### config.mk
export PLATFORM = ihp-sg13g2
export DESIGN_NAME = led_row_scan_scheduler_flat
export DESIGN_NICKNAME = d
export VERILOG_FILES = /design/src/rtl/led_row_scan_scheduler_if.sv /design/src/rtl/led_row_scan_scheduler.sv /design/src/flat_wrapper.sv
export SDC_FILE = /design/constraint.sdc
export NUM_CORES = 1
export LEC_CHECK = 0
export ABC_AREA = 1
export BUFFER_PORTS_ARGS = -buffer_cell sg13g2_buf_1
export CORE_ASPECT_RATIO = 0.7
export CORE_MARGIN = 17
export CORE_UTILIZATION = 25
export DETAILED_ROUTE_END_ITERATION = 16
export GPL_ROUTABILITY_DRIVEN = 0
export SLEW_MARGIN = 0
export SYNTH_ARGS = -nofsm -noshare
export SYNTH_HDL_FRONTEND = slang
export SYNTH_SLANG_ARGS = --single-unit
### constraint.sdc
create_clock -name in_clk -period 2.72 [get_ports in_clk]
set_input_delay 0 -clock in_clk [delete_from_list [all_inputs] [get_ports in_clk]]
set_output_delay 0 -clock in_clk [all_outputs]
set_load 0.01 [all_outputs]
### src/rtl/led_row_scan_scheduler_if.sv
// Panel-side bundle for the HUB75E row scan scheduler: decoder handshake, controls, panel pins.
// The master modport is the scheduler; the slave modport is the decoder/pin-driver environment.
interface led_row_scan_scheduler_if #(
    parameter int unsigned BRIGHT_W = 8
);
    logic                in_enable;
    logic [BRIGHT_W-1:0] in_brightness;
    logic                pix_valid;
    logic                pix_rdy;
    logic                led_clk;
    logic                led_lat;
    logic                led_oe;
    logic [4:0]          led_row;
    logic                frame_start;

    modport master (
        input  in_enable,
        input  in_brightness,
        input  pix_valid,
        output pix_rdy,
        output led_clk,
        output led_lat,
        output led_oe,
        output led_row,
        output frame_start
    );

    modport slave (
        output in_enable,
        output in_brightness,
        output pix_valid,
        input  pix_rdy,
        input  led_clk,
        input  led_lat,
        input  led_oe,
        input  led_row,
        input  frame_start
    );
endinterface

### src/rtl/led_row_scan_scheduler.sv
// HUB75E row scan scheduler: shifts one row, blanks, latches, advances row, displays while next shifts.
// Optional LED_DISPLAY_STRETCH_EN scales the per-row display time by 4.
module led_row_scan_scheduler #(
    parameter int unsigned PIXEL_COUNT = 64,
    parameter int unsigned ROW_COUNT   = 8,
    parameter int unsigned BRIGHT_W    = 8,
    parameter int unsigned PRE_BLANK   = 2,
    parameter int unsigned POST_BLANK  = 2
) (
    input logic                       in_clk,
    input logic                       in_nrst,
    led_row_scan_scheduler_if.master  bus
);

    localparam int unsigned PixW     = (PIXEL_COUNT > 1) ? $clog2(PIXEL_COUNT) : 1;
    localparam int unsigned BlankMax = (PRE_BLANK > POST_BLANK) ? PRE_BLANK : POST_BLANK;
    localparam int unsigned BlankW   = $clog2(BlankMax + 1);
`ifdef LED_DISPLAY_STRETCH_EN
    localparam int unsigned TimerW   = BRIGHT_W + 2;
`else
    localparam int unsigned TimerW   = BRIGHT_W;
`endif

    localparam logic [PixW-1:0]   PixLast  = PixW'(PIXEL_COUNT - 1);
    localparam logic [BlankW-1:0] PreLast  = BlankW'(PRE_BLANK - 1);
    localparam logic [BlankW-1:0] PostLast = BlankW'(POST_BLANK - 1);
    localparam logic [4:0]        RowLast  = 5'(ROW_COUNT - 1);

    typedef enum logic [2:0] {
        StIdle,
        StShift,
        StWaitDisp,
        StPre,
        StLatch,
        StPost
    } state_e;

    state_e              state_q;
    logic [PixW-1:0]     pix_cnt_q;
    logic [BlankW-1:0]   blank_cnt_q;
    logic [TimerW-1:0]   timer_q;
    logic [TimerW-1:0]   timer_d;
    logic [TimerW-1:0]   disp_load;
    logic                led_clk_q;
    logic                led_lat_q;
    logic                led_oe_q;
    logic [4:0]          led_row_q;
    logic                frame_start_q;
    logic                accept;
    logic                post_exit;

    assign bus.pix_rdy     = (state_q == StShift);
    assign bus.led_clk     = led_clk_q;
    assign bus.led_lat     = led_lat_q;
    assign bus.led_oe      = led_oe_q;
    assign bus.led_row     = led_row_q;
    assign bus.frame_start = frame_start_q;

    assign accept    = bus.pix_valid & (state_q == StShift);
    assign post_exit = (state_q == StPost) && (blank_cnt_q == PostLast);

`ifdef LED_DISPLAY_STRETCH_EN
    assign disp_load = {bus.in_brightness, 2'b00};
`else
    assign disp_load = bus.in_brightness;
`endif

    // Display timer: reloaded when a new row starts shifting, otherwise counts down to zero.
    always_comb begin
        timer_d = timer_q;
        if (post_exit && bus.in_enable) begin
            timer_d = disp_load;
        end else if (timer_q != '0) begin
            timer_d = timer_q - TimerW'(1);
        end
    end

    always_ff @(posedge in_clk or negedge in_nrst) begin
        if (!in_nrst) begin
            state_q       <= StIdle;
            pix_cnt_q     <= '0;
            blank_cnt_q   <= '0;
            timer_q       <= '0;
            led_clk_q     <= 1'b0;
            led_lat_q     <= 1'b0;
            led_oe_q      <= 1'b0;
            led_row_q     <= RowLast;
            frame_start_q <= 1'b0;
        end else begin
            led_clk_q     <= accept;
            led_lat_q     <= 1'b0;
            frame_start_q <= 1'b0;
            timer_q       <= timer_d;
            // OE mirrors the timer; the timer is only non-zero in SHIFT and WAIT_DISP.
            led_oe_q      <= (timer_d != '0);

            case (state_q)
                StIdle: begin
                    pix_cnt_q <= '0;
                    if (bus.in_enable) begin
                        state_q <= StShift;
                    end
                end
                StShift: begin
                    if (accept) begin
                        if (pix_cnt_q == PixLast) begin
                            pix_cnt_q <= '0;
                            state_q   <= StWaitDisp;
                        end else begin
                            pix_cnt_q <= pix_cnt_q + PixW'(1);
                        end
                    end
                end
                StWaitDisp: begin
                    // Leave as soon as the previous row's display time has run out.
                    if (timer_d == '0) begin
                        blank_cnt_q <= '0;
                        state_q     <= StPre;
                    end
                end
                StPre: begin
                    if (blank_cnt_q == PreLast) begin
                        blank_cnt_q <= '0;
                        led_lat_q   <= 1'b1;
                        state_q     <= StLatch;
                    end else begin
                        blank_cnt_q <= blank_cnt_q + BlankW'(1);
                    end
                end
                StLatch: begin
                    if (led_row_q == RowLast) begin
                        led_row_q     <= '0;
                        frame_start_q <= 1'b1;
                    end else begin
                        led_row_q <= led_row_q + 5'd1;
                    end
                    blank_cnt_q <= '0;
                    state_q     <= StPost;
                end
                StPost: begin
                    if (blank_cnt_q == PostLast) begin
                        blank_cnt_q <= '0;
                        state_q     <= bus.in_enable ? StShift : StIdle;
                    end else begin
                        blank_cnt_q <= blank_cnt_q + BlankW'(1);
                    end
                end
                default: begin
                    state_q <= StIdle;
                end
            endcase
        end
    end

endmodule

### src/flat_wrapper.sv
// flat-port wrapper written by rule: the top's interface ports become plain ports
module led_row_scan_scheduler_flat 
#(
    parameter int unsigned PIXEL_COUNT = 64,
    parameter int unsigned ROW_COUNT   = 8,
    parameter int unsigned BRIGHT_W    = 8,
    parameter int unsigned PRE_BLANK   = 2,
    parameter int unsigned POST_BLANK  = 2
)
  (in_clk, in_nrst, bus_in_enable, bus_in_brightness, bus_pix_valid, bus_pix_rdy, bus_led_clk, bus_led_lat, bus_led_oe, bus_led_row, bus_frame_start);
  led_row_scan_scheduler_if #(.BRIGHT_W(BRIGHT_W)) bus_i ();
  input logic in_clk;
  input logic in_nrst;
  input wire logic [$bits(bus_i.in_enable)-1:0] bus_in_enable;
  input wire logic [$bits(bus_i.in_brightness)-1:0] bus_in_brightness;
  input wire logic [$bits(bus_i.pix_valid)-1:0] bus_pix_valid;
  output wire logic [$bits(bus_i.pix_rdy)-1:0] bus_pix_rdy;
  output wire logic [$bits(bus_i.led_clk)-1:0] bus_led_clk;
  output wire logic [$bits(bus_i.led_lat)-1:0] bus_led_lat;
  output wire logic [$bits(bus_i.led_oe)-1:0] bus_led_oe;
  output wire logic [$bits(bus_i.led_row)-1:0] bus_led_row;
  output wire logic [$bits(bus_i.frame_start)-1:0] bus_frame_start;
  assign bus_i.in_enable = bus_in_enable;
  assign bus_i.in_brightness = bus_in_brightness;
  assign bus_i.pix_valid = bus_pix_valid;
  assign bus_pix_rdy = bus_i.pix_rdy;
  assign bus_led_clk = bus_i.led_clk;
  assign bus_led_lat = bus_i.led_lat;
  assign bus_led_oe = bus_i.led_oe;
  assign bus_led_row = bus_i.led_row;
  assign bus_frame_start = bus_i.frame_start;
  led_row_scan_scheduler #(.PIXEL_COUNT(PIXEL_COUNT), .ROW_COUNT(ROW_COUNT), .BRIGHT_W(BRIGHT_W), .PRE_BLANK(PRE_BLANK), .POST_BLANK(POST_BLANK)) u_core (.in_clk(in_clk), .in_nrst(in_nrst), .bus(bus_i));
endmodule
## Word level (Yosys, flattened, before mapping)

Index checks and enable logic that the tools add are counted.

- Register bits after elaboration: 28
- Output and inout bits: 10

- Muxes and demuxes: 21
- Equal/unequal tests: 14
- Bitwise gates (word level): 1
- $add $sub $neg: 4
- Reductions and logical operators: 12

Operators with widths:

| operator | count |
|---|---|
| $mux W3 | 6 |
| $pmux W3 S6 | 1 |
| $mux W8 | 2 |
| $reduce_bool A8 Y1 | 2 |
| $mux W6 | 2 |
| $pmux W6 S2 | 1 |
| $logic_not A8 Y1 | 1 |
| $ne A2 B1 Y1 const B | 4 |
| $sub A8 B1 Y8 const B | 1 |
| $add A6 B1 Y6 const B | 1 |
| $eq A3 B2 Y1 const B | 2 |
| $eq A3 B3 Y1 const B | 2 |
| $eq A6 B6 Y1 const B | 1 |
| $pmux W2 S3 | 1 |
| $reduce_and A6 Y1 | 1 |
| $add A5 B1 Y5 const B | 1 |
| $eq A5 B3 Y1 const B | 1 |
| $mux W1 | 5 |
| $mux W5 | 1 |
| $mux W2 | 2 |
| $ne A2 B2 Y1 const B | 2 |
| $reduce_and A2 Y1 | 2 |
| $eq A3 B1 Y1 const B | 1 |
| $logic_not A3 Y1 | 1 |
| 7 further kinds | 8 |

## Logic depth before layout (Yosys ltp)

Gate-level depths: netlist (run 1).

- Depth in word-level cells: 7
- Mapped depth: 15

## Worst setup path before layout (run 1)

Ideal clock, no wire load.

- Path type: register -> register
- Start point: reg u_core.timer_q[0]
- End point: reg u_core.state_q[1]
- Cell stages (with the launch flop): 16
- Path buffers: 1
- Arrival: 1.191 ns
- Period minus slack after synthesis: 1.310 ns
- Slack: 1.410 ns
- Cell sequence: dfrbpq_1 nor2_2 nand3_1 nor3_2 nand3_1 buf_4 nand2_2 nor2b_1 nor2b_2 nand2_2 nor2_2 nand2_2 nand2_2 nand2_2 nand2_1 nand2_1

- Word-level cells in the longest chain between the ends: 6
- Elaborated cells on any way between the ends: 7

Ends and longest elaborated chain:

| element | line | text |
|---|---|---|
| start: declaration | led_row_scan_scheduler.sv:41 | `logic [TimerW-1:0] timer_q;` |
| start signal: assignment | led_row_scan_scheduler.sv:93 | `timer_q <= timer_d;` |
| $sub A8 B1 Y8 / $reduce_bool A8 Y1 (equally long branches) | led_row_scan_scheduler.sv:74, led_row_scan_scheduler.sv:73 |  |
| $mux W8 * | led_row_scan_scheduler.sv:73 | `end else if (timer_q != '0) begin` |
| $mux W8 * | led_row_scan_scheduler.sv:71 | `if (post_exit && bus.in_enable) begin` |
| $logic_not A8 Y1 * | led_row_scan_scheduler.sv:116 | `if (timer_d == '0) begin` |
| $ne A2 B1 Y1 (no line) * | n/a |  |
| $reduce_and A6 Y1 (no line) * | n/a |  |
| end signal: assignment | led_row_scan_scheduler.sv:80 | `state_q <= StIdle;` |
| end signal: assignment | led_row_scan_scheduler.sv:118 | `state_q <= StPre;` |
| end signal: assignment | led_row_scan_scheduler.sv:125 | `state_q <= StLatch;` |
| end: declaration | led_row_scan_scheduler.sv:38 | `state_e state_q;` |

Mark *: on every way between the ends. The rest lies on a longest branch, timed or not.
A chain may end at the register's enable or synchronous reset.

## Worst setup path after layout (run 1)

Ends and elaborated chain as after synthesis.

==> results of run 1 <==
==> how the worst max path moves through the flow <==
stage | cells after the start | slack [ns] | end
finish | 14 | 1.04 | u_core.state_q[1]
global route | 12 | 0.83 | u_core.blank_cnt_q[1]
CTS | 14 | 1.04 | u_core.state_q[1]
detailed placement | 14 | 1.05 | u_core.state_q[1]
global placement | 17 | 1.09 | u_core.state_q[2]
floorplan | 15 | 1.41 | u_core.state_q[1]
==> final cells by class <==
| class | count | area (µm²) |
|---|---|---|
| inverter | 28 | 161 |
| timing repair buffer | 28 | 203 |
| sequential | 28 | 1370 |
| multi-input combinational | 135 | 1210 |
| fill | 713 | 7400 |
| clock buffer | 5 | 72.6 |
==> placed cells by master, fill, tap and decap left out <==
cell      synthesis  routed
nand2_1          33      33
buf_1             0      28
dfrbpq_1         28      28
inv_1            25      25
nor2_1           25      25
nand3_1          17      17
a21oi_1          11      11
nand2_2           9       9
nor2b_1           7       7
xnor2_1           6       6
nor2b_2           5       5
o21ai_1           5       5
buf_4             2       5
nor2_2            4       4
nand2b_1          4       4
nor3_1            3       3
inv_2             2       2
nor4_1            2       2
nor3_2            1       1
inv_4             1       1
xor2_1            1       1
nand3b_1          1       1
and2_1            1       1
==> state kept, by name (all words and copies together) (netlist names) <==
| register | flops |
|---|---|
| u_core.bus.led_row | 5 |
| u_core.bus.led_oe | 1 |
| u_core.bus.led_clk | 1 |
| u_core.bus.frame_start | 1 |
| u_core.pix_cnt_q | 6 |
| u_core.timer_q | 8 |
| u_core.blank_cnt_q | 2 |
| u_core.bus.led_lat | 1 |
| u_core.state_q | 3 |
==> critical path: stages, from the launching register on <==
cell and delay, ns:
dfrbpq_1 0.21, nor2_2 0.09, nand3_1 0.20, nor3_2 0.13, nand3_1 0.31, nand2_2 0.12, nor2b_1 0.06, nor2b_2 0.06
nand2_2 0.06, nor2_2 0.06, nand2_2 0.05, nand2_2 0.07, nand2_2 0.06, nand2_1 0.05, nand2_1 0.04
==> per-layer routing <==
layer	global-route usage [%]	share of wire [%]	wire length [µm]
Metal2	7.97	52	2240
Metal3	5.65	48	2080
Metal4	0	0.14	6
Metal5	0	0	0
==> cells by family after synthesis <==
group / after synthesis
flops: 28
simple gates: 112
xor+xnor: 7
compound gates: 16
buf+inv: 30
==> power groups by stage <==
stage	Combinational, mW	Clock (mW)	Sequential [mW]
after floorplan	0.441	0	0.797
after global placement	0.555	0	0.806
after detailed placement	0.554	0	0.808
after CTS	0.559	0.151	0.799
after global routing	0.641	0.164	0.809
final	0.555	0.146	0.799
==> results.tsv, run 1 <==
metric	value	unit
status	finished clean	
pin count of the biggest net entering global routing	9	
max-fanout violation count	0	
switching part of the total power	30.8	%
estimated wirelength of the detail-placed design	3610	µm
Slew Viols, Final	0	
final WL	4320	µm
net switching power	0.462	mW
Syn Inst Count	193	
#FFs+latches synth	28	
Synth area leader	dfrbpq_1	
Synth Net Count	205	
Max-Cap Viols	0	
Hold Crit Class	input port to flop	
CORE AREA	10400	µm²
Resized cells post-CTS	0	
main combinational cell family by area after synthesis	simple AND/OR/NAND/NOR gates	
relative slew slack	81.4	%
R2R setup slack	1.04	ns
Sink Count	28	
Min-Delay Path Depth	3	
XOR/XNOR share of the synthesized area	3.66	%
die area	19500	µm²
LEAKAGE	470	nW
# IOs	22	
root buf cell	buf_4	
Synth Cell Area	2780	µm²
# setup viols final	0	
Crit. End Element	flop	
Via density	5.40	
drt wl/cell	19.3	µm
Logic pwr share	37.0	%
most common library cells after synthesis	nand2_1, dfrbpq_1, inv_1, nor2_1, nand3_1	
Num CTS Buffers	5	
Final ANT Viol Nets	0	
Starting Density	26.6	%
Synth cell types	22	
postcts setup bufs	0	
min cycle time layout	1.68	ns
kind of critical path	flop to flop	
worst skew pair latency	0.19	ns
PnR worst setup slack	1.04	ns
fin area	3020	µm²
RSZ-0062 raised after global routing	false	
dpl ws	1.05	ns
Total GRT Usage	3.32	%
reg2reg end	u_core.state_q[1]	
most numerous cell in the Yosys netlist	nand2_1	
worst-margin pin slew	0.466	ns
drt first-iter violations	30	
Non-Filler Instances	224	
reg2reg start	u_core.timer_q[0]	
reg2reg path depth	14	
DR pass1 iterations	4	
Total Power	1.50	mW
Int Pwr	1.04	mW
worst endpoint data arrival time	1.76	ns
Final Hold Vio Count	0	
setup TNS	0	ns
htree depth	2	
CTS Hold Bufs	0	
initial antenna violation count	0	
min-delay src	bus_in_brightness[0]	
sequential area share after synthesis	49.4	%
WP data required	2.80	ns
Period Utilization, post-route	61.7	%
P&R area growth vs syn	8.89	%
nets@finish	238	
maximum root-to-sink buffer count	2	
Hold Slack	0.00662	ns
complex-gate fraction of the synthesized area	5.23	%
chip height	122	µm
CP Max Fanout	8	
DP Area	2950	µm²
DRC	0	
IO buf count	21	
largest cells by area after synthesis	dfrbpq_1, nand2_1, nor2_1	
Hold EP	u_core.timer_q[0]	
placed cells	219	
PD cells	496	nW/µm²
CP startpoint kind	flop	
final setup skew	0.00133	ns
Simple-Gate Fraction of Synth Area	34.8	%
mux cell area share after synthesis	0	%
Worst VDD drop	3320	µV
n_diodes	0	
vias in the first global route	1301	
Clock Power Share	9.7	%
Clk pin slew, worst setup/hold paths	0.05	ns
Die W	160	µm
launch point of the critical path	u_core.timer_q[0]	
tapcell count	0	
area fraction of the dominant cell type after synthesis	49.4	%
row count	22	
Sequential Power Share	53.3	%
via count	1210	
Fmax	0.595	GHz
syn_area_per_cell	14.4	µm²
GRT overflow	0	
share of cells above drive strength 1	12.1	%
CTS tree	done	
Synth Warn #	1	
fin util	29.0	%
Synth Flop Type	dfrbpq_1	
first-pass GRT wire length	7360	µm
No activity file was read; power rests on OpenSTA's default activity.
==> run 2, diff against run 1 <==
--- a/config.mk
+++ b/config.mk
@@ -5,7 +5,7 @@
 export SDC_FILE = /design/constraint.sdc
 export NUM_CORES = 1
 export LEC_CHECK = 0
-export ABC_AREA = 1
+export ABC_AREA = 0
 export BUFFER_PORTS_ARGS = -buffer_cell sg13g2_buf_1
 export CORE_ASPECT_RATIO = 0.7
 export CORE_MARGIN = 17
==> constraint.sdc (replaced) <==
create_clock -name in_clk -period 1.45 [get_ports in_clk]
set_input_delay 0 -clock in_clk [delete_from_list [all_inputs] [get_ports in_clk]]
set_output_delay 0 -clock in_clk [all_outputs]
set_load 0.01 [all_outputs]
==> run 2 against run 1 <==
  * Final cell count shrank 5.8%
  * Clock-buffer cell count is the same
  * Global-route usage is essentially flat
  * Die area grew 0.49%
  * Sequential power grew 48%
  * Register-to-register slack lost 0.98 ns
  * Largest cell class unchanged
  * Highest routed layer unchanged
==> results.tsv, run 2 <==
metric	value	unit	change
DRC	0		unchanged
CTS tree	done		
Period Utilization, post-route	95.7	%	+34 points
Synth cell types	34		+55%
Final Hold Vio Count	0		unchanged
Num CTS Buffers	5		unchanged
dpl ws	0.0459	ns	-1.00 ns
chip height	122	µm	+0.23%
Max-Cap Viols	0		unchanged
DR pass1 iterations	4		unchanged
estimated wirelength of the detail-placed design	3690	µm	+2.2%
fin area	3100	µm²	+2.5%
Synth Net Count	186		-9.3%
IO buf count	21		unchanged
Hold Crit Class	input port to flop		
Fmax	0.721	GHz	+21%
Synth area leader	dfrbpq_1		
switching part of the total power	17.9	%	-13 points
status	finished clean		
area fraction of the dominant cell type after synthesis	49.1	%	-0.32 points
LEAKAGE	470	nW	about the same
vias in the first global route	1354		+4.1%
CP Max Fanout	5		-3
Fillers	710		-0.42%
Crit. End Element	flop		
worst skew pair latency	0.20	ns	about the same
commonest cells after routing, fill and taps aside	buf_1, dfrbpq_1, o21ai_1		
n_diodes	0		unchanged
worst-margin pin slew	0.226	ns	-0.240 ns
Largest register FFs	8		unchanged
sequential area share after synthesis	49.1	%	-0.32 points
nets@finish	225		-5.5%
Logic pwr share	10.0	%	-27 points
Synth Warn #	1		unchanged
R2R setup slack	0.06	ns	-0.98 ns
Worst VDD drop	4600	µV	+38%
setup TNS	0	ns	unchanged
worst endpoint data arrival time	1.44	ns	-0.32 ns
Int Pwr	1.33	mW	+28%
WP data required	1.50	ns	-1.30 ns
relative slew slack	91.0	%	+9.6 points
drt first-iter violations	59		+97%
PnR worst setup slack	0.0630	ns	-0.978 ns
final WL	4800	µm	+11%
P&R area growth vs syn	10.8	%	
syn_area_per_cell	16.1	µm²	+12%
Final ANT Viol Nets	0		unchanged
final setup skew	0.00609	ns	+0.00475 ns
Syn Inst Count	174		-9.8%
initial antenna violation count	0		unchanged
row count	22		unchanged
Synth Cell Area	2790	µm²	+0.65%
# IOs	22		unchanged
htree depth	2		unchanged
net switching power	0.289	mW	-37%
Sink Count	28		unchanged
kind of critical path	flop to flop		
Most flops, register	u_core.timer_q		
maximum root-to-sink buffer count	2		unchanged
first-pass GRT wire length	7590	µm	+3.1%
largest cells by area after synthesis	dfrbpq_1, o21ai_1, and2_1		
DP Area	2950	µm²	about the same
most common library cells after synthesis	dfrbpq_1, o21ai_1, and2_1, inv_1, nor2_1		
pin count of the biggest net entering global routing	9		unchanged
GRT overflow	0		unchanged
CORE AREA	10500	µm²	+0.38%
drt wl/cell	22.7	µm	+18%
Total GRT Usage	3.31	%	-0.0089 points
Clock Power Share	17.3	%	+7.6 points
#FFs+latches synth	28		unchanged
most numerous cell in the Yosys netlist	dfrbpq_1		
Slew Viols, Final	0		unchanged
PD cells	523	nW/µm²	+5.4%
root buf cell	buf_4		
Starting Density	26.7	%	+0.072 points
die area	19600	µm²	+0.49%
tapcell count	0		unchanged
Via density	6.06		+12%
min cycle time layout	1.39	ns	-0.292 ns
placed cells	200		-8.7%
Sequential Power Share	72.7	%	+19 points
via count	1279		+5.7%
Die W	160	µm	+0.26%
# setup viols final	0		unchanged
Clk pin slew, worst setup/hold paths	0.05	ns	about the same
Non-Filler Instances	211		-5.8%
share of cells above drive strength 1	7.11	%	-4.9 points
Synth Flop Type	dfrbpq_1		
CP startpoint kind	flop		
max-fanout violation count	0		unchanged
commonest non-fill, non-tap cell in the layout	buf_1		
run 2: cell count changes in the layout (fill, tap and decap cells not counted), moves of 7 or more:
cell,delta
nor2_1,-15
nand2_2,-9
buf_1,+7
and2_1,+12
inv_1,-12
nand2_1,-24
o21ai_1,+15
nand3_1,-8
run 2: cells by family (layout without fill, tap and decap cells):
kind of cell    count (synthesis)  in the layout  synth area share [%]
buf+inv                        20             57                  5.84
mux                             2              2                  1.30
simple gates                   80             80                  27.0
xor+xnor                        5              5                  2.60
compound gates                 39             39                  14.2
flops                          28             28                  49.1
run 2: through the flow:
step	util, %	total power [mW]	hold WS, ns
3_5_place_dp	28.2	1.35	0.201
2_1_floorplan	-	1.30	0.0865
4_1_cts	29.0	1.63	0.00151
3_3_place_gp	28.2	1.34	0.200
5_1_grt	29.6	1.68	0.0111
6_report	29.6	1.62	0.0114
run 2: routing by layer:
layer | track usage [%] | vias to the layer above | part of all wire [%] | wire length, µm
Metal5 | 0 | - | 0 | 0
Metal4 | 0 | 0 | 0.52 | 25
Metal3 | 5.93 | 9 | 48 | 2290
Metal2 | 7.48 | 573 | 52 | 2480
Metal1 | - | 697 | - | -
run 2: power groups by stage:
stage                     clock network [mW]  registers [mW]  logic [mW]
after detailed placement                   0            1.19       0.158
after global placement                     0            1.19       0.155
final                                  0.280            1.18       0.162
after floorplan                            0            1.18       0.118
after global routing                   0.315            1.18       0.185
after CTS                              0.290            1.17       0.161
run 2: final timing paths:
kind	from	to	cells after the start
min in group asynchronous	in_nrst	u_core.timer_q[3]	1
setup reg to reg	u_core.timer_q[2]	u_core.state_q[0]	7
max in group asynchronous	in_nrst	u_core.bus.led_row[1]	3
hold / removal	bus_pix_valid	u_core.bus.led_clk	2
hold reg to reg	u_core.bus.led_row[4]	u_core.bus.led_row[4]	1
setup / recovery	u_core.timer_q[2]	u_core.state_q[0]	7
run 2: cell type report:
cell class                 count  area (µm²)  share of cell area, %
clock buffer                   5        72.6                   2.34
multi-input combinational    126        1270                   41.0
sequential                    28        1380                   44.4
timing repair buffer          38         301                   9.72
inverter                      14        78.0                   2.52
run 2: worst max-delay path, stage by stage, from the launching register on:
cell	delay, ns
dfrbpq_1	0.23
or4_1	0.26
o21ai_1	0.11
nand3_1	0.11
a221oi_1	0.17
and3_2	0.19
inv_2	0.04
a221oi_1	0.14
run 2: what timing repair did:
action                                 in CTS  in global routing
setup buffers                               0                  4
resized for setup                           0                  3
hold buffers                                1                  1
setup endpoints to repair                   0                  1
endpoints found under the hold margin       1                  1
==> run 3, diff against run 2 <==
--- a/config.mk
+++ b/config.mk
@@ -12,6 +12,7 @@
 export CORE_UTILIZATION = 25
 export DETAILED_ROUTE_END_ITERATION = 16
 export GPL_ROUTABILITY_DRIVEN = 0
+export SETUP_SLACK_MARGIN = 0.3
 export SLEW_MARGIN = 0
 export SYNTH_ARGS = -nofsm -noshare
 export SYNTH_HDL_FRONTEND = slang
==> run 3 against run 2 <==
  * Sequential share of layout area down 1.9 points
  * Routed wire length up 6.3%
  * Critical path type unchanged
  * Sequential power about the same
  * Worst hold slack better by 0.0018 ns
  * Design area up 5.0%
  * Clock skew down 0.0036 ns
  * Critical endpoint is now u_core.timer_q[6]
==> results.tsv, run 3 (synthesis gave the netlist of run 2 again) <==
metric	value	unit	change
status	finished clean		
setup TNS	0	ns	unchanged
via count	1377		+7.7%
Crit. End Element	flop		
final setup skew	0.00253	ns	-0.00356 ns
Hold Slack	0.0132	ns	+0.00184 ns
DP Area	2980	µm²	+1.0%
CP startpoint kind	flop		
root buf cell	buf_4		
die area	19600	µm²	unchanged
vias in the first global route	1359		+0.37%
LEAKAGE	461	nW	-2.0%
Fmax	0.753	GHz	+4.4%
Period Utilization, post-route	91.6	%	-4.1 points
htree depth	2		unchanged
Most flops, register	u_core.timer_q		
Total Power	1.64	mW	+1.2%
critical path cell sequence	buf_2, nor4_2, buf_1, nand4_1, nand3_1, buf_1, buf_1, buf_1, buf_1, buf_1, buf_1, and2_1		
kind of critical path	flop to flop		
chip height	122	µm	unchanged
drt first-iter violations	66		+12%
Slew Viols, Final	0		unchanged
Metal3 wire len	2490	µm	+8.7%
Final ANT Viol Nets	0		unchanged
DR WL Metal4	71	µm	+180%
share of cells above drive strength 1	11.8	%	+4.7 points
Largest register FFs	8		unchanged
Num CTS Buffers	5		unchanged
# setup viols final	0		unchanged
RSZ-0062 raised after global routing	true		
GRT overflow	0		unchanged
Total GRT Usage	3.62	%	+0.31 points
CP Max Fanout	3		-2
Most common cell on crit path	buf_1		
CORE AREA	10500	µm²	unchanged
Hold Crit Class	input port to flop		
worst-margin pin slew	0.214	ns	-0.0119 ns
initial antenna violation count	0		unchanged
first-pass GRT wire length	8170	µm	+7.7%
maximum root-to-sink buffer count	2		unchanged
R2R setup slack	0.12	ns	+0.06 ns
wl on Metal2	2540	µm	+2.2%
CTS tree	done		
DRC	0		unchanged
tapcell count	0		unchanged
P&R area growth vs syn	16.4	%	
worst endpoint data arrival time	1.42	ns	-0.02 ns
Clk pin slew, worst setup/hold paths	0.05	ns	about the same
Fillers	707		-0.42%
n_diodes	0		unchanged
placed cells	205		+2.5%
Worst VDD drop	5780	µV	+26%
Final Hold Vio Count	0		unchanged
Sink Count	28		unchanged
fin area	3250	µm²	+5.0%
commonest non-fill, non-tap cell in the layout	buf_1		
Non-Filler Instances	229		+8.5%
relative slew slack	91.5	%	+0.47 points
Via density	6.01		-0.80%
row count	22		unchanged
Crit-path slowest cell	dfrbpq_2		
drt wl/cell	22.3	µm	-2.1%
Starting Density	26.7	%	unchanged
PD cells	503	nW/µm²	-3.7%
IO buf count	21		unchanged
nets@finish	243		+8.0%
pin count of the biggest net entering global routing	9		unchanged
WP data required	1.54	ns	+0.04 ns
Die W	160	µm	unchanged
max-fanout violation count	0		unchanged
Worst path max stage delay	0.19	ns	-0.07 ns
min cycle time layout	1.33	ns	-0.0588 ns
# IOs	22		unchanged
commonest cells after routing, fill and taps aside	buf_1, dfrbpq_1, o21ai_1		
estimated wirelength of the detail-placed design	3730	µm	+1.1%
final WL	5100	µm	+6.3%
Max-Cap Viols	0		unchanged
DR pass1 iterations	4		unchanged
worst skew pair latency	0.20	ns	about the same
## run 3: cell count changes in the layout (fill, tap and decap cells not counted), sizes merged
cell | before | now
buf | 41 | 59
## run 3: power breakdown
part	switching (mW)	total (mW)	internal, mW
Clock	0.161	0.289	0.128
Sequential	0.0472	1.18	1.13
Combinational	0.0949	0.169	0.0741
Total	0.303	1.64	1.33
## run 3: critical path: cells and delay by family (launching register included)
family / cells / cell delay [ns]
buf+inv: 8 / 0.62
flops: 1 / 0.19
simple gates: 4 / 0.42
## run 3: area by class of cell
type	count	area (µm²)	share of cell area, %
clock buffer	5	72.6	2.23
inverter	14	78.0	2.40
multi-input combinational	126	1280	39.5
timing repair buffer	56	435	13.4
sequential	28	1380	42.5
## run 3: routing by layer
| metal | GRT usage, % | up-vias | part of all wire (%) |
|---|---|---|---|
| Metal1 | - | 737 | - |
| Metal2 | 8.39 | 618 | 50 |
| Metal3 | 6.32 | 22 | 49 |
| Metal4 | 0 | 0 | 1.4 |
| Metal5 | 0 | - | 0 |
## run 3: path summary, 6_finish.rpt
check / to / cells after the start / startpoint
worst min register to register: u_core.bus.led_row[4] / 1 / u_core.bus.led_row[4]
max in group asynchronous: u_core.pix_cnt_q[0] / 3 / in_nrst
worst min-delay path: u_core.bus.led_clk / 2 / bus_pix_valid
worst max-delay path: u_core.timer_q[6] / 12 / u_core.timer_q[3]
min in group asynchronous: u_core.timer_q[2] / 1 / in_nrst
worst max register to register: u_core.timer_q[6] / 12 / u_core.timer_q[3]
## run 3: repair_timing
action	4_1_cts	5_1_grt
pin swaps	7	4
hold buffers	2	0
endpoints found under the hold margin	2	0
setup endpoints to repair	5	11
setup buffers	12	5
cloned	0	0
gates resized for setup	6	8
## run 3: per-stage QoR
step                setup slack (ns)  utilization [%]
finish                         0.122             31.1
global route                  0.0131             31.1
CTS                            0.150             30.5
detailed placement            0.0810             28.5
global placement              0.0987             28.5
floorplan                      0.136                -
